The PDK used here is IHP SG13G2 with a modified .lib file: the timing, capacitance and power values were changed, while the .lef, .gds and wire RC files are unchanged. All results below are for the modified .lib, and differ from what the original PDK gives.

==> src/rtl/delay_tester_pkg.sv <==
// Shared definitions for the delay tester: test-frame layout, defaults and RX state encoding.
package delay_tester_pkg;

  localparam logic [15:0] ETHERTYPE_DEFAULT = 16'h88B5;
  localparam int unsigned TS_W_DEFAULT      = 32;

  localparam int unsigned OFF_ETYPE    = 12;
  localparam int unsigned OFF_SEQ      = 14;
  localparam int unsigned OFF_TS       = 18;
  localparam int unsigned MIN_TEST_LEN = 22;

  typedef enum logic [2:0] {
    ST_IDLE,
    ST_HDR,
    ST_FIELDS,
    ST_PAYLOAD,
    ST_WAIT_STATUS
  } rx_state_e;

  // Data-phase state implied by the number of bytes received so far.
  function automatic rx_state_e state_for_count(input logic [7:0] cnt);
    if (cnt < 8'(OFF_SEQ))           return ST_HDR;
    else if (cnt < 8'(MIN_TEST_LEN)) return ST_FIELDS;
    else                             return ST_PAYLOAD;
  endfunction

endpackage

==> src/rtl/rx_field_capture.sv <==
// Byte-offset-indexed shift capture of the big-endian SEQ and TS fields of a test frame.
module rx_field_capture
  import delay_tester_pkg::*;
#(
  parameter int unsigned TS_W = TS_W_DEFAULT
) (
  input  logic            rx_clk,
  input  logic            reset,
  input  logic            start,
  input  logic            vld,
  input  logic [7:0]      idx,
  input  logic [7:0]      data,
  output logic [31:0]     seq,
  output logic [TS_W-1:0] ts,
  output logic [31:0]     seq_c,
  output logic [TS_W-1:0] ts_c
);

  logic [31:0]     seq_base;
  logic [TS_W-1:0] ts_base;

  // Next field values including the byte on the bus this cycle, so a frame closed
  // on its last byte sees complete fields.
  always_comb begin
    seq_base = start ? '0 : seq;
    ts_base  = start ? '0 : ts;
    seq_c    = seq_base;
    ts_c     = ts_base;
    if (vld) begin
      if (idx >= 8'(OFF_SEQ) && idx < 8'(OFF_TS))
        seq_c = {seq_base[23:0], data};
      if (idx >= 8'(OFF_TS) && idx < 8'(MIN_TEST_LEN))
        ts_c = {ts_base[TS_W-9:0], data};
    end
  end

  always_ff @(posedge rx_clk or posedge reset) begin
    if (reset) begin
      seq <= '0;
      ts  <= '0;
    end else if (vld) begin
      seq <= seq_c;
      ts  <= ts_c;
    end
  end

endmodule

==> src/rtl/frame_receiver.sv <==
// Recognises delay-test frames on the MAC RX client interface, reports one-way delay
// and keeps frame / sequence-error statistics.
module frame_receiver
  import delay_tester_pkg::*;
#(
  parameter logic [15:0] ETHERTYPE = ETHERTYPE_DEFAULT,
  parameter int unsigned TS_W      = TS_W_DEFAULT
) (
  input  logic            rx_clk,
  input  logic            reset,
  input  logic [TS_W-1:0] cur_time,
  input  logic [7:0]      mac_rx_data,
  input  logic            mac_rx_dvld,
  input  logic            mac_rx_goodframe,
  input  logic            mac_rx_badframe,
  output logic            result_valid,
  output logic [31:0]     result_seq,
  output logic [TS_W-1:0] result_delay,
  output logic [TS_W-1:0] cnt_good,
  output logic [TS_W-1:0] cnt_bad,
  output logic [TS_W-1:0] cnt_other,
  output logic [TS_W-1:0] cnt_seq_err
);

  rx_state_e       state;
  logic [7:0]      bcnt;
  logic            is_test;
  logic [TS_W-1:0] sof_time;
  logic            exp_valid;
  logic [31:0]     exp_seq;

  logic [31:0]     seq_r, seq_c;
  logic [TS_W-1:0] ts_r, ts_c;

  logic            status, new_frame, use_reg, close, abort, mismatch;
  logic [7:0]      idx, cnt_nx, len_v;
  logic            is_test_nx, test_v, short_v;
  logic [31:0]     seq_v;
  logic [TS_W-1:0] ts_v;

  rx_field_capture #(.TS_W(TS_W)) u_fields (
    .rx_clk (rx_clk),
    .reset  (reset),
    .start  (new_frame),
    .vld    (mac_rx_dvld),
    .idx    (idx),
    .data   (mac_rx_data),
    .seq    (seq_r),
    .ts     (ts_r),
    .seq_c  (seq_c),
    .ts_c   (ts_c)
  );

  // Per-cycle frame view; in WAIT_STATUS the closing frame is the registered one,
  // otherwise it includes the byte on the bus this cycle.
  always_comb begin
    status    = mac_rx_goodframe | mac_rx_badframe;
    new_frame = mac_rx_dvld && (state == ST_IDLE || state == ST_WAIT_STATUS);
    idx       = new_frame ? 8'd0 : bcnt;
    cnt_nx    = bcnt;
    if (new_frame)
      cnt_nx = 8'd1;
    else if (mac_rx_dvld && bcnt != 8'hFF)
      cnt_nx = bcnt + 8'd1;
    mismatch   = mac_rx_dvld &&
                 ((idx == 8'(OFF_ETYPE)     && mac_rx_data != ETHERTYPE[15:8]) ||
                  (idx == 8'(OFF_ETYPE + 1) && mac_rx_data != ETHERTYPE[7:0]));
    is_test_nx = (new_frame | is_test) & ~mismatch;
    use_reg    = (state == ST_WAIT_STATUS);
    close      = status && (state != ST_IDLE || mac_rx_dvld);
    abort      = use_reg && mac_rx_dvld && !status;
    len_v      = use_reg ? bcnt    : cnt_nx;
    test_v     = use_reg ? is_test : is_test_nx;
    seq_v      = use_reg ? seq_r   : seq_c;
    ts_v       = use_reg ? ts_r    : ts_c;
    short_v    = (len_v < 8'(MIN_TEST_LEN));
  end

  always_ff @(posedge rx_clk or posedge reset) begin
    if (reset) begin
      state        <= ST_IDLE;
      bcnt         <= '0;
      is_test      <= 1'b1;
      sof_time     <= '0;
      exp_valid    <= 1'b0;
      exp_seq      <= '0;
      result_valid <= 1'b0;
      result_seq   <= '0;
      result_delay <= '0;
      cnt_good     <= '0;
      cnt_bad      <= '0;
      cnt_other    <= '0;
      cnt_seq_err  <= '0;
    end else begin
      result_valid <= 1'b0;

      if (mac_rx_dvld) begin
        bcnt    <= cnt_nx;
        is_test <= is_test_nx;
        if (new_frame)
          sof_time <= cur_time;
      end

      case (state)
        ST_IDLE: begin
          if (mac_rx_dvld && !status)
            state <= state_for_count(cnt_nx);
        end
        ST_WAIT_STATUS: begin
          if (mac_rx_dvld)
            state <= state_for_count(cnt_nx);
          else if (status)
            state <= ST_IDLE;
        end
        default: begin
          if (status)
            state <= ST_IDLE;
          else if (mac_rx_dvld)
            state <= state_for_count(cnt_nx);
          else
            state <= ST_WAIT_STATUS;
        end
      endcase

      if (abort)
        cnt_bad <= cnt_bad + 1'b1;

      // Classification of the frame that the status pulse closes.
      if (close) begin
        if (mac_rx_badframe) begin
          cnt_bad <= cnt_bad + 1'b1;
        end else if (short_v || !test_v) begin
          cnt_other <= cnt_other + 1'b1;
        end else begin
          cnt_good     <= cnt_good + 1'b1;
          result_valid <= 1'b1;
          result_seq   <= seq_v;
          result_delay <= sof_time - ts_v;
          if (exp_valid && seq_v != exp_seq)
            cnt_seq_err <= cnt_seq_err + 1'b1;
          exp_valid <= 1'b1;
          exp_seq   <= seq_v + 32'd1;
        end
      end
    end
  end

endmodule

==> config.mk <==
export PLATFORM = ihp-sg13g2
export DESIGN_NAME = frame_receiver
export DESIGN_NICKNAME = d
export VERILOG_FILES = /design/src/rtl/delay_tester_pkg.sv /design/src/rtl/rx_field_capture.sv /design/src/rtl/frame_receiver.sv
export SDC_FILE = /design/constraint.sdc
export NUM_CORES = 1
export LEC_CHECK = 0
export ABC_AREA = 1
export BUFFER_PORTS_ARGS = -buffer_cell sg13g2_buf_2
export CORE_UTILIZATION = 60
export DETAILED_ROUTE_END_ITERATION = 10
export GPL_TIMING_DRIVEN = 0
export LIB_FILES = /design/modified/sg13g2_stdcell_typ_1p20V_25C.lib
export PLACE_DENSITY = 0.82
export SLEW_MARGIN = 25
export SYNTH_ARGS = -nofsm -noshare
export SYNTH_HDL_FRONTEND = slang
export SYNTH_SLANG_ARGS = --single-unit
export TNS_END_PERCENT = 5
==> constraint.sdc <==
create_clock -name rx_clk -period 13.2 [get_ports rx_clk]
set_clock_uncertainty 0.15 [all_clocks]
set_input_delay 0 -clock rx_clk [delete_from_list [all_inputs] [get_ports rx_clk]]
set_output_delay 0 -clock rx_clk [all_outputs]
set_load 0.05 [all_outputs]
==> ihp-sg13g2_excerpts/config.mk <==
# Excerpt of ihp-sg13g2/config.mk
# A value set with ?= is a default, which the design's own settings replace.
export DONT_USE_CELLS += \
sg13g2_lgcp_1 \
sg13g2_sighold \
sg13g2_slgcp_1 \
sg13g2_dfrbp_2
export MIN_ROUTING_LAYER    ?= Metal2
export MAX_ROUTING_LAYER    ?= Metal5
==> ihp-sg13g2_excerpts/tech.lef <==
# Excerpt of ihp-sg13g2/lef/sg13g2_tech.lef
LAYER Metal1
  TYPE ROUTING ;
  DIRECTION HORIZONTAL ;
  PITCH 0.42 ;
  WIDTH 0.16 ;
END Metal1
LAYER Metal2
  TYPE ROUTING ;
  DIRECTION VERTICAL ;
  PITCH 0.48 ;
  WIDTH 0.20 ;
END Metal2
LAYER Metal3
  TYPE ROUTING ;
  DIRECTION HORIZONTAL ;
  PITCH 0.42 ;
  WIDTH 0.20 ;
END Metal3
LAYER Metal4
  TYPE ROUTING ;
  DIRECTION VERTICAL ;
  PITCH 0.48 ;
  WIDTH 0.20 ;
END Metal4
LAYER Metal5
  TYPE ROUTING ;
  DIRECTION HORIZONTAL ;
  PITCH 0.42 ;
  WIDTH 0.20 ;
END Metal5
# Excerpt of ihp-sg13g2/lef/sg13g2_stdcell.lef
SITE CoreSite
  CLASS CORE ;
  SIZE 0.48 BY 3.78 ;
END CoreSite
==> ihp-sg13g2_excerpts/setRC.tcl <==
# Excerpt of ihp-sg13g2/setRC.tcl
# Resistance in kohm and capacitance in pF, per um of wire. Final timing uses extracted values instead.
set_layer_rc -layer Metal2 -resistance 2.53519E-03 -capacitance 1.69121E-04
set_layer_rc -layer Metal3 -resistance 1.54329E-03 -capacitance 1.82832E-04
set_layer_rc -layer Metal4 -resistance 6.31424E-04 -capacitance 1.66454E-04
set_layer_rc -layer Metal5 -resistance 6.84051E-04 -capacitance 8.57431E-05
set_wire_rc -signal -resistance 2.07259E-03 -capacitance 1.73072E-04
set_wire_rc -clock -resistance 2.48603E-03 -capacitance 1.44812E-04
==> ihp-sg13g2_excerpts/modified/cells.lib <==
/* modified .lib: these are not the original PDK's values */
/* An excerpt, not the whole library; the values are the modified ones that the flow read. Cells:
   for some kinds of gate, the type with the most instances after synthesis of the first run. It
   also covers part of the worst setup path after layout of the first run. Delay tables are given
   for some arcs of that path, cut to the rows and columns near its slews and loads. Further tables
   are examples, with their first few index points only. Everything else is left out. */
/* /design/modified/sg13g2_stdcell_typ_1p20V_25C.lib (modified) */
library (sg13g2_stdcell_typ_1p20V_25C) {
  delay_model : table_lookup;
  capacitive_load_unit (1,pf);
  leakage_power_unit : "1pW";
  time_unit : "1ns";
  voltage_unit : "1V";
  nom_voltage : 1.2;
  power_lut_template (POWER_7x7ds1) {
    variable_1 : input_transition_time;
    variable_2 : total_output_net_capacitance;
  }
  lu_table_template (TIMING_DELAY_7x7ds1) {
    variable_1 : input_net_transition;
    variable_2 : total_output_net_capacitance;
  }
  power_lut_template (passive_POWER_7x1ds1) {
    variable_1 : input_transition_time;
  }
  cell (sg13g2_a21oi_1) {
    area : 9.072;
    cell_leakage_power : 144.241;
    pin (Y) {
      direction : "output";
      function : "!((A1*A2)+B1)";
      timing () {
        related_pin : "A1";
        timing_sense : negative_unate;
        timing_type : combinational;
        cell_rise (TIMING_DELAY_7x7ds1) {
          index_1 ("0.0186, 0.0966");
          index_2 ("0.001, 0.0234, 0.039");
          values ( \
            "0.0403428, 0.153685, 0.231113", \
            "0.0624771, 0.181599, 0.259392" \
          );
        }
      }
    }
    pin (A1) {
      direction : "input";
      capacitance : 0.00310434;
      rise_capacitance : 0.0030755;
      fall_capacitance : 0.00313318;
    }
    pin (A2) {
      direction : "input";
      capacitance : 0.00314097;
      rise_capacitance : 0.00318869;
      fall_capacitance : 0.00309325;
    }
    pin (B1) {
      direction : "input";
      capacitance : 0.00296464;
      rise_capacitance : 0.00303726;
      fall_capacitance : 0.00289202;
    }
  }
  cell (sg13g2_and2_1) {
    area : 9.072;
    cell_leakage_power : 90.8226;
    pin (X) {
      direction : "output";
      function : "(A*B)";
      timing () {
        related_pin : "A";
        timing_sense : positive_unate;
        timing_type : combinational;
        cell_rise (TIMING_DELAY_7x7ds1) {
          index_1 ("0.0966, 0.174, 0.3294");
          index_2 ("0.001, 0.0234");
          values ( \
            "0.134927, 0.230496", \
            "0.163867, 0.260567", \
            "0.204768, 0.305465" \
          );
        }
      }
    }
    pin (A) {
      direction : "input";
      capacitance : 0.0022883;
      rise_capacitance : 0.00228993;
      fall_capacitance : 0.00228667;
    }
    pin (B) {
      direction : "input";
      capacitance : 0.00228251;
      rise_capacitance : 0.00233055;
      fall_capacitance : 0.00223447;
    }
  }
  cell (sg13g2_buf_1) {
    area : 7.2576;
    cell_leakage_power : 95.9758;
    pin (X) {
      direction : "output";
      function : "A";
    }
    pin (A) {
      direction : "input";
      capacitance : 0.00239919;
      rise_capacitance : 0.00243029;
      fall_capacitance : 0.00236809;
    }
  }
  cell (sg13g2_buf_2) {
    area : 9.072;
    pin (X) {
      direction : "output";
      function : "A";
      timing () {
        related_pin : "A";
        timing_sense : positive_unate;
        timing_type : combinational;
        cell_rise (TIMING_DELAY_7x7ds1) {
          index_1 ("0.0966, 0.174, 0.3294");
          index_2 ("0.001, 0.0468");
          values ( \
            "0.100989, 0.177901", \
            "0.127152, 0.205663", \
            "0.165015, 0.248094" \
          );
        }
      }
    }
    pin (A) {
      direction : "input";
      capacitance : 0.00277642;
      rise_capacitance : 0.00282278;
      fall_capacitance : 0.00273005;
    }
  }
  cell (sg13g2_dfrbpq_1) {
    area : 48.9888;
    cell_leakage_power : 612.619;
    pin (Q) {
      direction : "output";
      function : "IQ";
      timing () {
        related_pin : "CLK";
        timing_sense : non_unate;
        timing_type : rising_edge;
        cell_rise (TIMING_DELAY_7x7ds1) {
          index_1 ("0.0186, 0.0966");
          index_2 ("0.001, 0.0234");
          values ( \
            "0.131302, 0.186107", \
            "0.162862, 0.21815" \
          );
        }
      }
    }
    pin (CLK) {
      direction : "input";
      capacitance : 0.00276968;
      rise_capacitance : 0.00296935;
      fall_capacitance : 0.00253673;
      internal_power () {
        rise_power (passive_POWER_7x1ds1) {
          index_1 ("0.0186, 0.0966, 0.174");
          values ( \
            "0.013698, 0.013219, 0.0132518" \
          );
        }
      }
    }
    pin (D) {
      direction : "input";
      capacitance : 0.00141962;
      rise_capacitance : 0.00140953;
      fall_capacitance : 0.00142972;
    }
    pin (RESET_B) {
      direction : "input";
      capacitance : 0.00508666;
      rise_capacitance : 0.00509659;
      fall_capacitance : 0.00507838;
    }
    ff (IQ,IQN) {
      clear : "RESET_B'";
      clocked_on : "CLK";
      next_state : "D";
    }
  }
  cell (sg13g2_inv_1) {
    area : 5.4432;
    cell_leakage_power : 42.8422;
    pin (Y) {
      direction : "output";
      function : "!(A)";
      timing () {
        related_pin : "A";
        timing_sense : negative_unate;
        timing_type : combinational;
        cell_rise (TIMING_DELAY_7x7ds1) {
          index_1 ("0.0186, 0.0966, 0.174");
          index_2 ("0.001, 0.0234, 0.039");
          values ( \
            "0.0287906, 0.118856, 0.179392", \
            "0.0557668, 0.178331, 0.241279", \
            "0.069243, 0.225442, 0.295732" \
          );
        }
      }
    }
    pin (A) {
      direction : "input";
      capacitance : 0.00215059;
      rise_capacitance : 0.0021894;
      fall_capacitance : 0.00211178;
    }
  }
  cell (sg13g2_mux2_1) {
    area : 18.144;
    cell_leakage_power : 169.974;
    pin (X) {
      direction : "output";
      function : "(!S*A0)+(S*A1)";
      timing () {
        related_pin : "A0";
        timing_sense : positive_unate;
        timing_type : combinational;
        cell_rise (TIMING_DELAY_7x7ds1) {
          index_1 ("0.0186, 0.0966");
          index_2 ("0.001, 0.0234, 0.039");
          values ( \
            "0.0637652, 0.120764, 0.156591", \
            "0.0924288, 0.149696, 0.185601" \
          );
        }
      }
    }
    pin (A0) {
      direction : "input";
      capacitance : 0.00219663;
      rise_capacitance : 0.00223018;
      fall_capacitance : 0.00216308;
    }
    pin (A1) {
      direction : "input";
      capacitance : 0.00227884;
      rise_capacitance : 0.00231225;
      fall_capacitance : 0.00224543;
    }
    pin (S) {
      direction : "input";
      capacitance : 0.00398974;
      rise_capacitance : 0.00402631;
      fall_capacitance : 0.00395318;
    }
  }
  cell (sg13g2_nand2_1) {
    area : 7.2576;
    cell_leakage_power : 71.4961;
    pin (Y) {
      direction : "output";
      function : "!(A*B)";
      timing () {
        related_pin : "A";
        timing_sense : negative_unate;
        timing_type : combinational;
        cell_rise (TIMING_DELAY_7x7ds1) {
          index_1 ("0.0186, 0.0966, 0.174");
          index_2 ("0.001, 0.0234");
          values ( \
            "0.0188559, 0.072094", \
            "0.0362756, 0.107496", \
            "0.0449688, 0.135546" \
          );
        }
      }
      internal_power () {
        related_pin : "B";
        rise_power (POWER_7x7ds1) {
          index_1 ("0.0186, 0.0966");
          index_2 ("0.001, 0.0234");
          values ( \
            "0.00205242, 0.00220766", \
            "0.00189191, 0.00206443" \
          );
        }
      }
    }
    pin (A) {
      direction : "input";
      capacitance : 0.00225103;
      rise_capacitance : 0.00228356;
      fall_capacitance : 0.00221849;
    }
    pin (B) {
      direction : "input";
      capacitance : 0.00232293;
      rise_capacitance : 0.0024149;
      fall_capacitance : 0.00223096;
    }
  }
  cell (sg13g2_nor2_1) {
    area : 7.2576;
    cell_leakage_power : 92.0451;
    pin (Y) {
      direction : "output";
      function : "!(A+B)";
      timing () {
        related_pin : "A";
        timing_sense : negative_unate;
        timing_type : combinational;
        cell_fall (TIMING_DELAY_7x7ds1) {
          index_1 ("0.0186, 0.0966, 0.174");
          index_2 ("0.001, 0.0234, 0.039");
          values ( \
            "0.0357087, 0.108856, 0.157985", \
            "0.0730401, 0.175011, 0.227802", \
            "0.0944483, 0.225276, 0.286912" \
          );
        }
      }
    }
    pin (A) {
      direction : "input";
      capacitance : 0.0031319;
      rise_capacitance : 0.00310255;
      fall_capacitance : 0.00316126;
    }
    pin (B) {
      direction : "input";
      capacitance : 0.00300663;
      rise_capacitance : 0.00308255;
      fall_capacitance : 0.0029307;
    }
  }
  cell (sg13g2_o21ai_1) {
    area : 9.072;
    cell_leakage_power : 113.976;
    pin (Y) {
      direction : "output";
      function : "!((A1+A2)*B1)";
      timing () {
        related_pin : "A2";
        timing_sense : negative_unate;
        timing_type : combinational;
        cell_rise (TIMING_DELAY_7x7ds1) {
          index_1 ("0.0186, 0.0966, 0.174");
          index_2 ("0.001, 0.0234, 0.039");
          values ( \
            "0.079538, 0.294255, 0.440281", \
            "0.11954, 0.342709, 0.489214", \
            "0.147617, 0.390041, 0.537142" \
          );
        }
      }
    }
    pin (A1) {
      direction : "input";
      capacitance : 0.00337155;
      rise_capacitance : 0.00346418;
      fall_capacitance : 0.00327892;
    }
    pin (A2) {
      direction : "input";
      capacitance : 0.0033406;
      rise_capacitance : 0.00352754;
      fall_capacitance : 0.00315366;
    }
    pin (B1) {
      direction : "input";
      capacitance : 0.00320963;
      rise_capacitance : 0.00329962;
      fall_capacitance : 0.00311964;
    }
  }
  cell (sg13g2_or2_1) {
    area : 9.072;
    cell_leakage_power : 86.1713;
    pin (X) {
      direction : "output";
      function : "(A+B)";
      timing () {
        related_pin : "A";
        timing_sense : positive_unate;
        timing_type : combinational;
        cell_rise (TIMING_DELAY_7x7ds1) {
          index_1 ("0.0186, 0.0966");
          index_2 ("0.001, 0.0234, 0.039");
          values ( \
            "0.0834227, 0.181065, 0.245346", \
            "0.138425, 0.236841, 0.301201" \
          );
        }
      }
    }
    pin (A) {
      direction : "input";
      capacitance : 0.00204906;
      rise_capacitance : 0.00204122;
      fall_capacitance : 0.0020569;
    }
    pin (B) {
      direction : "input";
      capacitance : 0.00190661;
      rise_capacitance : 0.00194964;
      fall_capacitance : 0.00186357;
    }
  }
  cell (sg13g2_xnor2_1) {
    area : 14.5152;
    cell_leakage_power : 124.651;
    pin (Y) {
      direction : "output";
      function : "!(A^B)";
      timing () {
        related_pin : "A";
        timing_sense : non_unate;
        timing_type : combinational;
        cell_rise (TIMING_DELAY_7x7ds1) {
          index_1 ("0.0186, 0.0966");
          index_2 ("0.001, 0.0234");
          values ( \
            "0.0467806, 0.160317", \
            "0.0704665, 0.187981" \
          );
        }
      }
      internal_power () {
        related_pin : "B";
        rise_power (POWER_7x7ds1) {
          index_1 ("0.0186, 0.0966, 0.174");
          index_2 ("0.001, 0.0234");
          values ( \
            "0.00835239, 0.00831768", \
            "0.00799834, 0.00816388", \
            "0.0080042, 0.00817851" \
          );
        }
      }
    }
    pin (A) {
      direction : "input";
      capacitance : 0.00584666;
      rise_capacitance : 0.00588118;
      fall_capacitance : 0.00581214;
    }
    pin (B) {
      direction : "input";
      capacitance : 0.00529184;
      rise_capacitance : 0.00531399;
      fall_capacitance : 0.00526969;
    }
  }
}
# results with the modified .lib
# Yosys cells after proc, flatten, opt, wreduce, memory -nomap -nowiden
# Cells that the tools add are included.
# totals
reg_bits	334
input_bits	45
output_inout_bits	193
word_cells	96
# classes
bitwise_logic	6
n_reduce_logical	25
muxes	27
n_lt_le_gt_ge	7
add_sub_neg	7
n_eq_ne	9
# ops
cell	count
$mux 32	11
$add 32x1->32 const B	5
$lt 8x5->1 const B	4
$mux 8	4
$ne 32x32->1	1
$sub 32x32->32	1
$ne 8x8->1 const B	3
$eq 8x4->1 const B	2
$mux 3	5
$logic_and 1x1->1	12
$add 8x1->8 const B	1
$ge 8x4->1 const B	1
$ge 8x5->1 const B	1
$lt 8x4->1 const B	1
$pmux 3 s2	1
$reduce_and 3->1	2
$mux 1	5
$logic_or 1x1->1	4
$reduce_and 2->1	2
$reduce_and 4->1	1
$eq 3x3->1 const B	1
$logic_not 3->1	1
$ne 3x3->1 const B	1
$not 1->1	3
other kinds (6)	8

# Longest topological paths before layout
# Gate-level depths: netlist of the first run.
# depth
word_depth	16
ltp_mapped	45
ltp_nobuf	43

# Hierarchy
# Synthesis of the first run repeated with hierarchy kept, for this count alone.
# unflattened
cells_unflattened	2362
hier_area_um2	34201.4
# modules_own_cells
mod	seq_area_each_um2	area_each_um2	instances	cells_per_inst
frame_receiver	13227.0	26600.9	1	1731
rx_field_capture	3135.3	7600.5	1	631

# Least setup slack after synthesis of the first run
# No wires, ideal clock.
# synth_path
path_kind	flip-flop to flip-flop
start	reg bcnt[5]
end	reg exp_seq[30]
period_less_slack_ps	3056
setup_time_ps	102
setup_slack_ps	10144
stages_incl_launch_ff	41
path_buffers	3
t_arrival_ps	2804
required_time_ps	12948
path_cell_list	dfrbpq_1 inv_8 nand4_1 inv_4 nand2_2 nand3b_1 buf_8 o21ai_1 nand2_2 o21ai_1 buf_8 nand2_2 inv_4 nand2_2 inv_4 nand2_2 inv_4 nand2_2 [5 not listed] nand2_2 inv_4 nand2_2 inv_4 nand4_1 buf_4 inv_8 nand4_1 inv_2 nand4_1 inv_4 nand4_1 inv_4 nand4_1 inv_4 nand2_2 xor2_1 a21oi_2
# synth_via
elab_chain_len	12
elab_cells_between_ends	28
cone_classes	add/sub: 2; order compare: 3; eq/ne: 3; mux: 8; bitwise: 3; reduce/logical: 9
# synth_lines
item	line	source
start: declaration	frame_receiver.sv:26	logic [7:0] bcnt;
start signal: assignment	frame_receiver.sv:98	bcnt <= cnt_nx;
branches (longest 12 deep; another with $add 32x1->32)	--	
end signal: assignment	frame_receiver.sv:142	exp_seq <= seq_v + 32'd1;
end: declaration	frame_receiver.sv:30	logic [31:0] exp_seq;
# Several ways; the timed one is not identified.
# A chain may end at the register's enable or synchronous reset.

# Worst setup path after layout of the first run
# layout_path
start	reg state[1]
end	reg cnt_seq_err[26]
# layout_via
elab_chain_len	15
elab_cells_between_ends	34
cone_classes	order compare: 3; eq/ne: 4; mux: 8; bitwise: 4; reduce/logical: 15
# layout_lines
item	line	source
start: declaration	frame_receiver.sv:25	rx_state_e state;
start signal: assignment	frame_receiver.sv:107	state <= state_for_count(cnt_nx);
start signal: assignment	frame_receiver.sv:111	state <= state_for_count(cnt_nx);
start signal: assignment	frame_receiver.sv:119	state <= state_for_count(cnt_nx);
branches (longest 14 deep; another with $ge 8x4->1)	--	
$reduce_and 4->1 (no source line) (*)	--	
end signal: assignment	frame_receiver.sv:140	cnt_seq_err <= cnt_seq_err + 1'b1;
end: declaration	frame_receiver.sv:22	output logic [TS_W-1:0] cnt_seq_err
# Every way passes the cells marked *.

# Use of the excerpt's cells after synthesis of the first run
# synth_cells_by_type
lib_cell	count	area_um2
nand2_1	377	2736.1
dfrbpq_1	334	16362.3
inv_1	242	1317.3
o21ai_1	194	1760.0
xnor2_1	140	2032.1
a21oi_1	82	743.9
buf_1	61	442.7
nor2_1	58	420.9
mux2_1	27	489.9
buf_2	25	226.8
and2_1	9	81.6
or2_1	2	18.1
types not in the excerpt (24)	429	4624.9
all cells	1980	31256.6

# Worst setup path after layout of the first run, arc by arc
# Loads are pin plus wire capacitance. Wire resistance can move a delay away from a plain table lookup.
# layout_launch
path_kind	flip-flop to flip-flop
launch_clock_arrival_ns	0.3564
# layout_arcs
lib_cell	arc	edge_in_out	input_wire_delay_ns	input_slew_ns	fanout	load_cap_pF	cell_delay_ns
dfrbpq_1	CLK to Q	rise to rise	0.0000	0.0280	1	0.0032	0.1405
inv_1	A to Y	rise to fall	0.0000	0.0210	2	0.0085	0.0537
nand2_1	B to Y	fall to rise	0.0001	0.0446	2	0.0154	0.0660
inv_1	A to Y	rise to fall	0.0003	0.0637	2	0.0093	0.0787
nand2_1	A to Y	fall to rise	0.0000	0.0588	1	0.0114	0.0566
buf_4	A to X	rise to rise	0.0002	0.0504	5	0.0400	0.1290
buf_8	A to X	rise to rise	0.0010	0.0598	3	0.0116	0.0864
buf_1	A to X	rise to rise	0.0001	0.0230	8	0.0444	0.1893
buf_8	A to X	rise to rise	0.0006	0.2005	3	0.0127	0.1395
buf_1	A to X	rise to rise	0.0001	0.0312	8	0.0456	0.1968
buf_2	A to X	rise to rise	0.0002	0.2056	3	0.0171	0.1628
buf_1	A to X	rise to rise	0.0002	0.0552	8	0.0364	0.1807
[10 not listed]	--	--	--	--	--	--	--
nand4_1	B to Y	fall to rise	0.0002	0.0653	1	0.0058	0.0530
nor2_1	A to Y	rise to fall	0.0001	0.0416	1	0.0071	0.0689
nand2_1	B to Y	fall to rise	0.0001	0.0504	1	0.0141	0.0650
nand2_1	A to Y	rise to fall	0.0004	0.0604	3	0.0260	0.1300
inv_1	A to Y	fall to rise	0.0007	0.1296	2	0.0130	0.1351
buf_2	A to X	rise to rise	0.0001	0.1114	3	0.0126	0.1256
buf_1	A to X	rise to rise	0.0001	0.0428	8	0.0370	0.1766
nand2_1	A to Y	rise to fall	0.0004	0.1684	2	0.0106	0.1016
inv_1	A to Y	fall to rise	0.0000	0.0784	2	0.0060	0.0754
nand2_1	A to Y	rise to fall	0.0000	0.0596	2	0.0116	0.0755
o21ai_1	A2 to Y	fall to rise	0.0001	0.0669	1	0.0053	0.1466
and2_1	A to X	rise to rise	0.0000	0.1252	1	0.0016	0.1482
# layout_path_end
t_arrival_ns	4.7053
required_time_ns	13.3083
setup_slack_ns	8.6031

# results with the modified .lib
==> flow_summary.rst, run 1 <==
.. list-table::
   :header-rows: 1

   * - Metric
     - Value
   * - Max-slew violation total from the final report
     - 0
   * - Classification of the worst setup path
     - flip-flop to flip-flop
   * - Total wire length after detailed routing
     - ~65000 um
   * - Area of the die
     - 69300 sq um
   * - Final setup vio count
     - 0
   * - Detailed-routed wire length on Metal3
     - 27300 um
   * - Length of the first detailed-routing pass in iterations
     - 5
   * - Clock latency on the worst-skew pair
     - 0.36 ns
   * - Largest fanout on the critical path
     - 8
   * - Final number of hold-violating endpoints
     - 0
   * - Achievable Freq
     - 218 MHz
   * - Iter 0 DRT Violations
     - 1130
   * - Critical path destination
     - cnt_seq_err[26]
   * - Global-route wire length before repair
     - between 100000 and 150000 um
   * - Weighted congestion at the end of routability-driven global placement
     - ~0.55
   * - Fraction of final layout cells with drive strength greater than 1
     - 0.161
   * - Worst-case clock buffer depth
     - 3
   * - FILL cells
     - between 2000 and 2500
   * - CTS Sinks
     - ~330
   * - Clock H-tree levels
     - 3
   * - Fraction of power consumed by combinational cells
     - 0.095
   * - Area growth from synthesis to final layout
     - 19.8%
   * - Buffer type at the clock tree root
     - sg13g2_buf_8
   * - Routed length per instance
     - 26.7 um
   * - Global route total overflow
     - 0
   * - Worst setup slack before clock tree synthesis
     - 8.66 ns
   * - VDD IR-drop max
     - 1.36 mV
   * - Synthesized area per cell
     - 15.8 sq um
   * - Count of buffers from port buffering
     - 236
   * - Startpoint of the lowest-slack register-to-register path
     - state[1]
   * - Clock tree from TritonCTS
     - done
   * - Starting utilization of the core area
     - 0.606
   * - Worst reg-to-reg setup slack
     - 8.60 ns
   * - Number of nets produced by synthesis
     - just over 2000
   * - Post-DP HPWL
     - approximately 50000 um
   * - Switching portion of total power
     - 0.176
   * - Die height
     - 263 um
   * - Crit path arrival time
     - 4.71 ns
   * - Post-route setup slack
     - 8.60 ns
   * - Number of I/O pins
     - between 200 and 250
   * - Kind of end point of the critical path
     - flip-flop
   * - Setup tns final
     - 0 ns
   * - Endpoint of the worst-slack reg-to-reg timing path
     - cnt_seq_err[26]
   * - Delay of the slowest cell on the worst path
     - approximately 0.23 ns
   * - Primary flip-flop cell chosen by synthesis mapping
     - sg13g2_dfrbpq_1
   * - Antenna violations before repair
     - 0
   * - Routed length on Metal4
     - 3910 um
   * - Class of the tightest hold or removal check
     - primary input to flip-flop
   * - Tightest Pin Transition
     - 0.406 ns
   * - Power Internal
     - 2470 uW
   * - Number of nets in the layout
     - approximately 2500
   * - Max-Slew Margin vs Limit
     - 0.838
   * - Ratio of routed vias to standard cells
     - slightly above 6
   * - Pins over their fanout limit
     - 0
   * - # rows
     - 60
   * - Antenna diode count
     - 0
   * - Count of vias placed by the detailed router
     - ~15000
   * - Sequential share of power
     - 0.620
   * - Worst path required time
     - 13.31 ns
   * - Cell leakage power
     - between 1 and 1.5 uW
   * - Post-detailed-route count of antenna-violating nets
     - 0
   * - DRC violations left
     - 0
   * - Tapcells
     - 0
   * - Largest net degree at the start of global routing
     - 9
   * - RSZ-0062 raised after global routing
     - no
   * - Part of the power in the clock network
     - 0.285
   * - Number of maximum-capacitance constraint violations
     - 0
   * - Distinct cell type count of the synthesized netlist
     - 36
   * - Power density relative to cell area
     - 80.0 nW/um^2
   * - Post-CTS clock slew at the launch and capture registers of the worst setup and hold paths
     - 0.03 ns
   * - Post-route Metal2 wirelength
     - 34000 um
   * - Category of the worst setup path launch point
     - flip-flop
   * - Worst Reg-to-Reg Cells
     - 33
   * - Most common cell type on the critical path
     - sg13g2_buf_1
   * - Post-Syn Instances
     - 1980
   * - Flip-flop and latch count after synthesis
     - 334
   * - Area inside the core boundary
     - 51600 sq um
   * - Yosys Warn Count
     - 1
   * - Net switching power of the design
     - 528 uW
   * - Worst Setup SP
     - state[1]
   * - Seq/Total Area, Yosys
     - 0.523
   * - Floorplan die width
     - 263 um
   * - Result of the run
     - finished clean
   * - Crit path time final
     - 4.60 ns
   * - Global-route usage over all layers
     - 0.122
   * - Cell area after synthesis
     - about 31000 sq um
   * - Count of cells resized by post-cts repair
     - 0
   * - Number of global-route vias before repair
     - about 15000
   * - Number of CTS-inserted buffers
     - 51
   * - Post-route clock period utilization
     - 0.348
   * - Cell with the biggest individual delay on the critical path
     - sg13g2_buf_1
cells in the mapped netlist, types with 2 or more instances:
| cell type | instances | area share |
|---|---|---|
| sg13g2_nand2b_1 | 102 | 0.030 |
| sg13g2_buf_1 | 61 | 0.014 |
| sg13g2_inv_4 | 15 | 0.0052 |
| sg13g2_nor3_1 | 6 | 0.0017 |
| sg13g2_nand4_1 | 42 | 0.015 |
| sg13g2_nand2_1 | 377 | 0.088 |
| sg13g2_nand2_2 | 17 | 0.0059 |
| sg13g2_xor2_1 | 47 | 0.022 |
| sg13g2_inv_2 | 6 | 0.0014 |
| sg13g2_and3_1 | 2 | 0.00081 |
| sg13g2_nand3b_1 | 6 | 0.0024 |
| sg13g2_mux2_1 | 27 | 0.016 |
| sg13g2_inv_8 | 3 | 0.0017 |
| sg13g2_buf_2 | 25 | 0.0073 |
| sg13g2_nor2b_1 | 16 | 0.0046 |
| sg13g2_nand3_1 | 119 | 0.035 |
| sg13g2_xnor2_1 | 140 | 0.065 |
| sg13g2_buf_4 | 19 | 0.0088 |
| sg13g2_o21ai_1 | 194 | 0.056 |
| sg13g2_a21oi_1 | 82 | 0.024 |
| sg13g2_or2_1 | 2 | 0.00058 |
| sg13g2_nor2b_2 | 2 | 0.00081 |
| sg13g2_dfrbpq_1 | 334 | 0.52 |
| sg13g2_and2_1 | 9 | 0.0026 |
| sg13g2_nor2_1 | 58 | 0.013 |
| sg13g2_buf_8 | 8 | 0.0060 |
| sg13g2_inv_1 | 242 | 0.042 |
| sg13g2_nor4_1 | 7 | 0.0024 |
| sg13g2_a21o_1 | 5 | 0.0020 |
how the worst min path moves through the flow:
| stage | start | to | slack, ns | depth (start not counted) |
|---|---|---|---|---|
| after CTS | cur_time[2] | sof_time[2] | 0.05 | 4 |
| after detailed placement | mac_rx_dvld | state[2] | 0.009 | 2 |
| after global routing | cur_time[1] | sof_time[1] | 0.03 | 4 |
| after floorplan | mac_rx_goodframe | state[2] | -0.08 | 1 |
| final | cur_time[3] | sof_time[3] | 0.08 | 4 |
| after global placement | mac_rx_dvld | state[2] | 0.002 | 2 |
power by group through the flow:
stage / registers [uW] / logic (uW) / clock network (uW)
final: 1860 / 285 / 853
after global routing: 1860 / 309 / 893
after CTS: 1860 / 285 / 854
after detailed placement: 1870 / 275 / 0
after global placement: 1930 / 262 / 0
after floorplan: 1990 / 114 / 0
layout make-up:
type / instances / area [sq um] / area share
clock buffers: 57 / 2390 / 0.0638
repair buffers: 406 / 3790 / 0.101
multi-input cells: 1267 / 12200 / 0.325
clock inverters: 1 / 7.26 / 0.000194
flip-flops and latches: 334 / 16400 / 0.437
inverters: 266 / 1580 / 0.0422
plain buffers: 113 / 1130 / 0.0303
logic make-up (layout without fill, tap and decap cells):
family / count (synthesis) / count (layout) / synth area share
simple gates: 769 / 769 / 0.204
buf+inv: 379 / 843 / 0.0868
flops: 334 / 334 / 0.523
compound gates: 284 / 284 / 0.0834
xor+xnor: 187 / 187 / 0.0868
mux: 27 / 27 / 0.0157
critical path: cells and delay by family, from the launching register on:
kind	cells	cell delay, ns
buffers and inverters	20	3.05
and+or+nand+nor	10	0.87
AOI/OAI and AO/OA	2	0.22
DFF	1	0.14
xor gates and xnor gates	1	0.11
cells in the final DEF, fill, tap and decap left out, drive strengths merged:
cell type	n
a21o	5
a22oi	1
o21ai	194
and3	2
dlygate4sd3	46
xor2	47
nor3	7
nand3b	6
mux2	27
dfrbpq	334
nor4	8
nand4	42
xnor2	140
nor2b	18
and2	9
a21oi	83
nand2b	103
nand3	119
or2	2
nand2	394
buf	530
inv	267
nor2	59
a221oi	1
flip-flops by register name (all words and copies together) (netlist names), 32 cells and up:
register,count
u_fields.ts,32
u_fields.seq,32
exp_seq,32
cnt_bad,32
sof_time,32
cnt_seq_err,32
cnt_good,32
result_seq,32
result_delay,32
cnt_other,32
timing repair:
action                                  CTS  global route
hold buffers                             46             0
endpoints found under the setup margin    0             0
setup buffers                             0             0
endpoints found under the hold margin    71             0
metal layers:
layer	part of all wire	global-route usage
Metal2	0.52	0.317
Metal5	0.00049	0
Metal4	0.060	0.00716
Metal3	0.42	0.180
per-stage QoR:
stage | cell area, sq um | hold slack [ns] | power [uW] | instances | utilization
2_1_floorplan | 31300 | -0.0844 | 2100 | 1980 | -
3_3_place_gp | 33400 | 0.00171 | 2190 | 2216 | 0.647
3_5_place_dp | 34300 | 0.00906 | 2150 | 2340 | 0.665
4_1_cts | 37400 | 0.0510 | 3000 | 2444 | 0.726
5_1_grt | 37400 | 0.0323 | 3070 | 2444 | 0.726
6_report | 37400 | 0.0774 | 3000 | 2444 | 0.726
Note: power is estimated with default switching activity, not from simulation.
==> inputs of run 2 (changes only) <==
--- a/config.mk
+++ b/config.mk
@@ -7,11 +7,11 @@
 export LEC_CHECK = 0
 export ABC_AREA = 1
 export BUFFER_PORTS_ARGS = -buffer_cell sg13g2_buf_2
-export CORE_UTILIZATION = 60
+export CORE_UTILIZATION = 58
 export DETAILED_ROUTE_END_ITERATION = 10
 export GPL_TIMING_DRIVEN = 0
 export LIB_FILES = /design/modified/sg13g2_stdcell_typ_1p20V_25C.lib
-export PLACE_DENSITY = 0.82
+export PLACE_DENSITY = 0.79
 export SLEW_MARGIN = 25
 export SYNTH_ARGS = -nofsm -noshare
 export SYNTH_HDL_FRONTEND = slang
==> constraint.sdc (replaced) <==
create_clock -name rx_clk -period 4.7 [get_ports rx_clk]
set_clock_uncertainty 0.15 [all_clocks]
set_input_delay 0 -clock rx_clk [delete_from_list [all_inputs] [get_ports rx_clk]]
set_output_delay 0 -clock rx_clk [all_outputs]
set_load 0.05 [all_outputs]
# results with the modified .lib
==> run 2 against run 1 <==
Net effect: via count down 2.6%; sequential power grew to 2.8 times the previous value; sequential share of layout area about the same; total power grew to 2.8 times the previous value; maximum frequency up 6.1%; cell area about the same; final cell count is essentially flat; global-route usage is 0.58 points lower; worst setup slack got worse by 8.2 ns; register-to-register slack got worse by 8.2 ns.
==> flow_summary.rst, run 2 (synthesis gave the netlist of run 1 again) <==
.. list-table::
   :header-rows: 1

   * - Metric
     - Value
   * - Post-route Metal2 wirelength
     - 35200 um
   * - Iter 0 DRT Violations
     - about 920
   * - Worst hold start
     - mac_rx_data[4]
   * - Number of nets in the layout
     - about 2500
   * - Crit path arrival time
     - 4.44 ns
   * - DRC violations left
     - 0
   * - Number of I/O pins
     - 238
   * - Routed length on Metal4
     - just under 3000 um
   * - Most common cell type on the critical path
     - sg13g2_buf_1
   * - Tightest Pin Transition
     - approximately 0.43 ns
   * - Weighted congestion at the end of routability-driven global placement
     - 0.564
   * - Post-DP HPWL
     - 51000 um
   * - Achievable Freq
     - 231 MHz
   * - Global-route usage over all layers
     - 0.117
   * - Max-slew violation total from the final report
     - 0
   * - Area of the die
     - 71400 sq um
   * - FILL cells
     - 2485
   * - Worst path required time
     - 4.81 ns
   * - Largest fanout on the critical path
     - 8
   * - Count of vias placed by the detailed router
     - about 14000
   * - Floorplan die width
     - about 270 um
   * - Fraction of final layout cells with drive strength greater than 1
     - 0.165
   * - Crit path time final
     - 4.33 ns
   * - Most frequent cells in the layout
     - sg13g2_nand2_1 (377), sg13g2_dfrbpq_1 (334), sg13g2_buf_2 (269), sg13g2_inv_1 (241), sg13g2_o21ai_1 (194)
   * - Area growth from synthesis to final layout
     - 19.9%
   * - Kind of end point of the critical path
     - flip-flop
   * - Antenna diode count
     - 0
   * - Power density relative to cell area
     - 225 nW/um^2
   * - Post-CTS clock slew at the launch and capture registers of the worst setup and hold paths
     - 0.03 ns
   * - Setup tns final
     - 0 ns
   * - Clock H-tree levels
     - 3
   * - Total wire length after detailed routing
     - 64800 um
   * - Startpoint of the lowest-slack register-to-register path
     - state[0]
   * - Final number of hold-violating endpoints
     - 0
   * - Ratio of routed vias to standard cells
     - between 5 and 6
   * - Post-route clock period utilization
     - 0.922
   * - Detailed-routed wire length on Metal3
     - around 27000 um
   * - Tapcells
     - 0
   * - Area inside the core boundary
     - 53500 sq um
   * - Clock latency on the worst-skew pair
     - 0.36 ns
   * - Global route total overflow
     - 0
   * - Post-detailed-route count of antenna-violating nets
     - 0
   * - # rows
     - 61
   * - Number of global-route vias before repair
     - about 14000
   * - Count of buffers from port buffering
     - 236
   * - Multi-input gate area
     - 12200 sq um
   * - Class of the tightest hold or removal check
     - primary input to flip-flop
   * - Number of CTS-inserted buffers
     - a little over 50
   * - Register cell area after layout
     - 16400 sq um
   * - Antenna violations before repair
     - 0
   * - Cell with the biggest individual delay on the critical path
     - sg13g2_buf_1
   * - Bufs and invs on worst path
     - 21
   * - Final setup vio count
     - 0
   * - Clock tree from TritonCTS
     - done
   * - Worst setup slack before clock tree synthesis
     - 0.166 ns
   * - Worst-case clock buffer depth
     - 3
   * - Category of the worst setup path launch point
     - flip-flop
   * - Global-route wire length before repair
     - 100000 um
   * - Pins over their fanout limit
     - 0
   * - Cell leakage power
     - 1.42 uW
   * - Commonest non-fill, non-tap cell in the layout
     - sg13g2_nand2_1
   * - Final-layout worst hold slack
     - 0.0747 ns
   * - Result of the run
     - finished clean
   * - Die height
     - 267 um
   * - RSZ-0062 raised after global routing
     - no
   * - VDD IR-drop max
     - ~7.2 mV
   * - Worst Setup SP
     - state[0]
   * - Max-Slew Margin vs Limit
     - 0.827
   * - Classification of the worst setup path
     - flip-flop to flip-flop
   * - Family of cells with the greatest summed delay on the critical path
     - buffers and inverters
   * - Length of the first detailed-routing pass in iterations
     - 5
   * - CTS Sinks
     - 334
   * - Post-route setup slack
     - approximately 0.37 ns
   * - Number of maximum-capacitance constraint violations
     - 0
   * - Buffer type at the clock tree root
     - sg13g2_buf_8
   * - Routed length per instance
     - 26.5 um
   * - Post-CTS setup buffer count
     - 0
   * - Largest net degree at the start of global routing
     - 9
   * - Starting utilization of the core area
     - 0.585
   * - Delay of the slowest cell on the worst path
     - 0.19 ns
-- run 2: final cells by class --
| type | count | share of cell area |
|---|---|---|
| plain buffers | 113 | 0.0303 |
| clock buffers | 57 | 0.0638 |
| clock inverters | 1 | 0.000194 |
| inverters | 266 | 0.0422 |
| multi-input cells | 1267 | 0.325 |
| flip-flops and latches | 334 | 0.437 |
| repair buffers | 407 | 0.102 |
-- run 2: final timing paths --
path                                     to  slack (ns)  cells after the start
min reg2reg                       exp_valid        0.09                      1
min                          u_fields.ts[4]        0.07                      4
max in group asynchronous     cnt_other[16]        3.32                      8
min in group asynchronous  result_delay[25]        0.09                      4
max                          cnt_seq_err[7]        0.37                     32
max reg2reg                  cnt_seq_err[7]        0.37                     32
-- run 2: timing repair --
action                                 4_1_cts  5_1_grt
hold buffers                                46        0
gates resized for setup                      0        8
endpoints found under the hold margin       68        0
setup endpoints to repair                    0       20
-- run 2: where the power goes --
| group | internal [uW] | switching, uW |
|---|---|---|
| Combinational | 276 | 522 |
| Clock | 1530 | 862 |
| Sequential | 5120 | 95.9 |
| Total | 6930 | 1480 |
-- run 2: layer usage --
metal | vias up | global-route usage | part of all wire
Metal1 | 7441 | - | -
Metal2 | 6627 | 0.304 | 0.54
Metal3 | 390 | 0.172 | 0.41
Metal4 | 2 | 0.00432 | 0.045
Metal5 | - | 0 | 0.00011
-- run 2: per-stage QoR --
stage	total power [uW]	std cells	instance area, sq um	util
floorplan	5830	1980	31300	-
global placement	6080	2216	33400	0.625
detailed placement	6040	2341	34300	0.642
CTS	8430	2445	37500	0.701
global route	8610	2445	37500	0.701
finish	8410	2445	37500	0.701
-- run 2: worst min-delay path: cells and delay by family --
kind | cells | cell delay (ns)
buf+inv | 2 | 0.48
simple gates | 2 | 0.07
==> inputs of run 3 (changes only) <==
--- a/config.mk
+++ b/config.mk
@@ -5,7 +5,6 @@
 export SDC_FILE = /design/constraint.sdc
 export NUM_CORES = 1
 export LEC_CHECK = 0
-export ABC_AREA = 1
 export BUFFER_PORTS_ARGS = -buffer_cell sg13g2_buf_2
 export CORE_UTILIZATION = 58
 export DETAILED_ROUTE_END_ITERATION = 10
# results with the modified .lib
==> run 3 against run 2 <==
Net effect: first-iteration DRC count increased by 11%; final cell count fell by 2.4%; clock power about the same; via count rose by 3.6%; combinational power is 35% lower; total power decreased by 6.2%; cell area up 2.0%; sequential share of layout area decreased by 0.85 points; critical path type unchanged; critical endpoint is now result_delay[31]; highest routed layer unchanged.
==> flow_summary.rst, run 3 <==
.. list-table::
   :header-rows: 1

   * - Metric
     - Value
   * - Count of buffers from port buffering
     - 228
   * - Kind of end point of the critical path
     - flip-flop
   * - Power density relative to cell area
     - 206 nW/um^2
   * - List of most frequent post-synthesis cells
     - sg13g2_dfrbpq_1 (334), sg13g2_nand2_1 (261), sg13g2_xnor2_1 (161)
   * - Class of the tightest hold or removal check
     - primary input to flip-flop
   * - Starting utilization of the core area
     - 0.593
   * - Routed length on Metal4
     - 3240 um
   * - Most common cell in the synthesized netlist
     - sg13g2_dfrbpq_1
   * - Largest cells by area after synthesis
     - sg13g2_dfrbpq_1 (51%), sg13g2_xnor2_1 (7.3%), sg13g2_nand2_1 (5.9%)
   * - Sequential share of power
     - 0.630
   * - Detailed-routed wire length on Metal3
     - between 30000 and 40000 um
   * - Net switching power of the design
     - roughly 1300 uW
   * - Most frequent cells in the layout
     - sg13g2_dfrbpq_1 (334), sg13g2_buf_1 (280), sg13g2_buf_2 (262), sg13g2_nand2_1 (261), sg13g2_xnor2_1 (161)
   * - Iter 0 DRT Violations
     - between 1000 and 1500
   * - Area of the die
     - 73000 sq um
   * - Antenna diode count
     - 0
   * - Total power after layout
     - a little under 8000 uW
   * - Biggest area consumer among synthesized cells
     - sg13g2_dfrbpq_1
   * - Post-route Metal2 wirelength
     - 34800 um
   * - Total wire length after detailed routing
     - between 70000 and 80000 um
   * - Switching portion of total power
     - 0.160
   * - Fraction of final layout cells with drive strength greater than 1
     - 0.147
   * - Worst-case clock buffer depth
     - 3
   * - Max-slew violation total from the final report
     - 0
   * - Global-route usage over all layers
     - 0.123
   * - DRC violations left
     - 0
   * - Post-DP HPWL
     - 53600 um
   * - Cell leakage power
     - 1.43 uW
   * - Fraction of post-synthesis cell area in the top cell type by area
     - 0.510
   * - Category of the worst setup path launch point
     - flip-flop
   * - Routed length per instance
     - 29.4 um
   * - Result of the run
     - finished clean
   * - Final-layout worst hold slack
     - between 0.05 and 0.06 ns
   * - Area inside the core boundary
     - 54100 sq um
   * - Antenna violations before repair
     - 0
   * - Worst path required time
     - 4.81 ns
   * - Count of vias placed by the detailed router
     - 15000
   * - Crit path time final
     - 4.45 ns
   * - Global-route wire length before repair
     - around 110000 um
   * - Ordered list of cells on the worst path
     - buf_8, or3_1, buf_4, or4_1, buf_1, buf_4, buf_1, mux2_1, buf_1, xor2_1, and4_1, o21ai_1, nand3_1, buf_1, a221oi_1, buf_1, o21ai_1, o21ai_1, nor2_1, a21o_1, a221oi_1, buf_1, or4_1, nand3_1
   * - Largest net degree at the start of global routing
     - 9
   * - Clock H-tree levels
     - 3
   * - Buffer type at the clock tree root
     - sg13g2_buf_8
   * - Global route total overflow
     - 0
   * - Final number of hold-violating endpoints
     - 0
   * - Crit path arrival time
     - approximately 4.6 ns
   * - Primary flip-flop cell chosen by synthesis mapping
     - sg13g2_dfrbpq_1
   * - # rows
     - 61
   * - Max-Slew Margin vs Limit
     - 0.806
   * - VDD IR-drop max
     - 3.22 mV
   * - Cell with the biggest individual delay on the critical path
     - sg13g2_nor2_1
   * - Achievable Freq
     - 225 MHz
   * - Part of the power in the clock network
     - 0.305
   * - Final setup vio count
     - 0
   * - Yosys Warn Count
     - 1
   * - Number of maximum-capacitance constraint violations
     - 0
   * - Power Internal
     - between 6000 and 7000 uW
   * - Seq/Total Area, Yosys
     - 0.510
   * - Number of CTS-inserted buffers
     - between 50 and 60
   * - Commonest non-fill, non-tap cell in the layout
     - sg13g2_dfrbpq_1
   * - Floorplan die width
     - approximately 270 um
   * - Largest fanout on the critical path
     - 8
   * - Die height
     - 270 um
   * - Distinct cell type count of the synthesized netlist
     - 33
   * - Number of nets produced by synthesis
     - 1974
   * - Number of global-route vias before repair
     - 15000
   * - Classification of the worst setup path
     - flip-flop to flip-flop
   * - Clock tree from TritonCTS
     - done
   * - CTS Sinks
     - 334
   * - Tightest Pin Transition
     - 0.486 ns
   * - Synthesized area per cell
     - 16.6 sq um
   * - Length of the first detailed-routing pass in iterations
     - 4
   * - Fraction of power consumed by combinational cells
     - 0.066
   * - Tapcells
     - 0
   * - Area growth from synthesis to final layout
     - 19.1%
   * - Delay of the slowest cell on the worst path
     - 0.35 ns
   * - Ratio of routed vias to standard cells
     - 6.28
   * - Number of nets in the layout
     - 2427
   * - Flip-flop and latch count after synthesis
     - 334
   * - Clock latency on the worst-skew pair
     - 0.37 ns
   * - Cell area after synthesis
     - between 30000 and 40000 sq um
   * - Weighted congestion at the end of routability-driven global placement
     - 0.507
   * - Post-Syn Instances
     - 1929
   * - RSZ-0062 raised after global routing
     - no
   * - Post-CTS clock slew at the launch and capture registers of the worst setup and hold paths
     - approximately 0.030 ns
   * - Most common cell type on the critical path
     - sg13g2_buf_1
   * - Post-detailed-route count of antenna-violating nets
     - 0
   * - Post-route clock period utilization
     - 0.946
   * - Pins over their fanout limit
     - 0
   * - Number of I/O pins
     - 238
## run 3: cell types whose count changed in the layout (fill, tap and decap cells not counted), moves of 16 or more
cell / change
sg13g2_o21ai_1: -51
sg13g2_buf_1: +102
sg13g2_nand2b_1: -91
sg13g2_xnor2_1: +21
sg13g2_nand2_1: -116
sg13g2_nand2_2: -16
sg13g2_inv_1: -99
sg13g2_a22oi_1: +52
sg13g2_mux2_1: +25
sg13g2_a21o_1: +44
sg13g2_nand3_1: -67
sg13g2_nor4_1: +19
sg13g2_and2_1: +54
sg13g2_and3_1: +40
## run 3: final timing paths
path | start | endpoint | slack [ns] | depth (start not counted)
max | bcnt[5] | result_delay[31] | 0.25 | 24
min | cur_time[18] | sof_time[18] | 0.05 | 3
max reg2reg | bcnt[5] | result_delay[31] | 0.25 | 24
min reg2reg | exp_valid | exp_valid | 0.08 | 1
max in group asynchronous | reset | bcnt[3] | 3.40 | 7
min in group asynchronous | reset | cnt_seq_err[31] | 0.31 | 5
## run 3: repair_timing
action / CTS / global route
setup buffers: 0 / 8
setup endpoints to repair: 0 / 11
endpoints found under the hold margin: 74 / 0
gates resized for setup: 0 / 5
hold buffers: 44 / 0
## run 3: layer usage
metal   track usage  part of all wire  up-vias
Metal5            0            0.0017        -
Metal4      0.00565             0.046        8
Metal3        0.200              0.46      470
Metal2        0.296              0.50     6969
Metal1            -                 -     7538
## run 3: logic make-up (layout without fill, tap and decap cells)
family | Yosys count | count (layout) | share of synthesized area
AO/OA/AOI/OAI | 349 | 349 | 0.109
XOR/XNOR | 220 | 220 | 0.0996
buffers and inverters | 344 | 802 | 0.0759
flip-flops | 334 | 334 | 0.510
multiplexers | 52 | 52 | 0.0294
AND/OR/NAND/NOR | 630 | 630 | 0.176
## run 3: final cells by class
class                           instances  area [sq um]
Buffer                                201          1650
Inverter                              143           780
Multi-Input combinational cell       1251         13300
Clock inverter                          1          7.26
Clock buffer                           57          2390
Fill cell                            2412         15900
Timing Repair Buffer                  400          3730
Sequential cell                       334         16400
## run 3: power groups by stage
stage | registers, uW | clock network [uW] | logic [uW]
3_3_place_gp | 5080 | 0 | 459
6_report | 4970 | 2400 | 518
4_1_cts | 4970 | 2410 | 514
5_1_grt | 4980 | 2510 | 555
3_5_place_dp | 5010 | 0 | 488
2_1_floorplan | 5170 | 0 | 219
## run 3: through the flow
step                      TNS, ns  area (sq um)   util  cells  setup slack [ns]
final                           0         38200  0.706   2387             0.255
after detailed placement        0         35000  0.647   2277           0.00785
after global placement    -296.51         34100  0.631   2157             -1.06
after global routing            0         38200  0.706   2387           0.00561
after floorplan                 0         32100      -   1929             0.521
after CTS                       0         38100  0.705   2379            0.0130
## run 3: worst max-delay path: cells and delay by family (launching register included)
kind	cells	cell delay, ns
muxes	1	0.15
and+or+nand+nor	7	1.56
buffers and inverters	9	1.18
xor gates and xnor gates	1	0.16
AOI/OAI and AO/OA	6	0.98
DFF	1	0.15
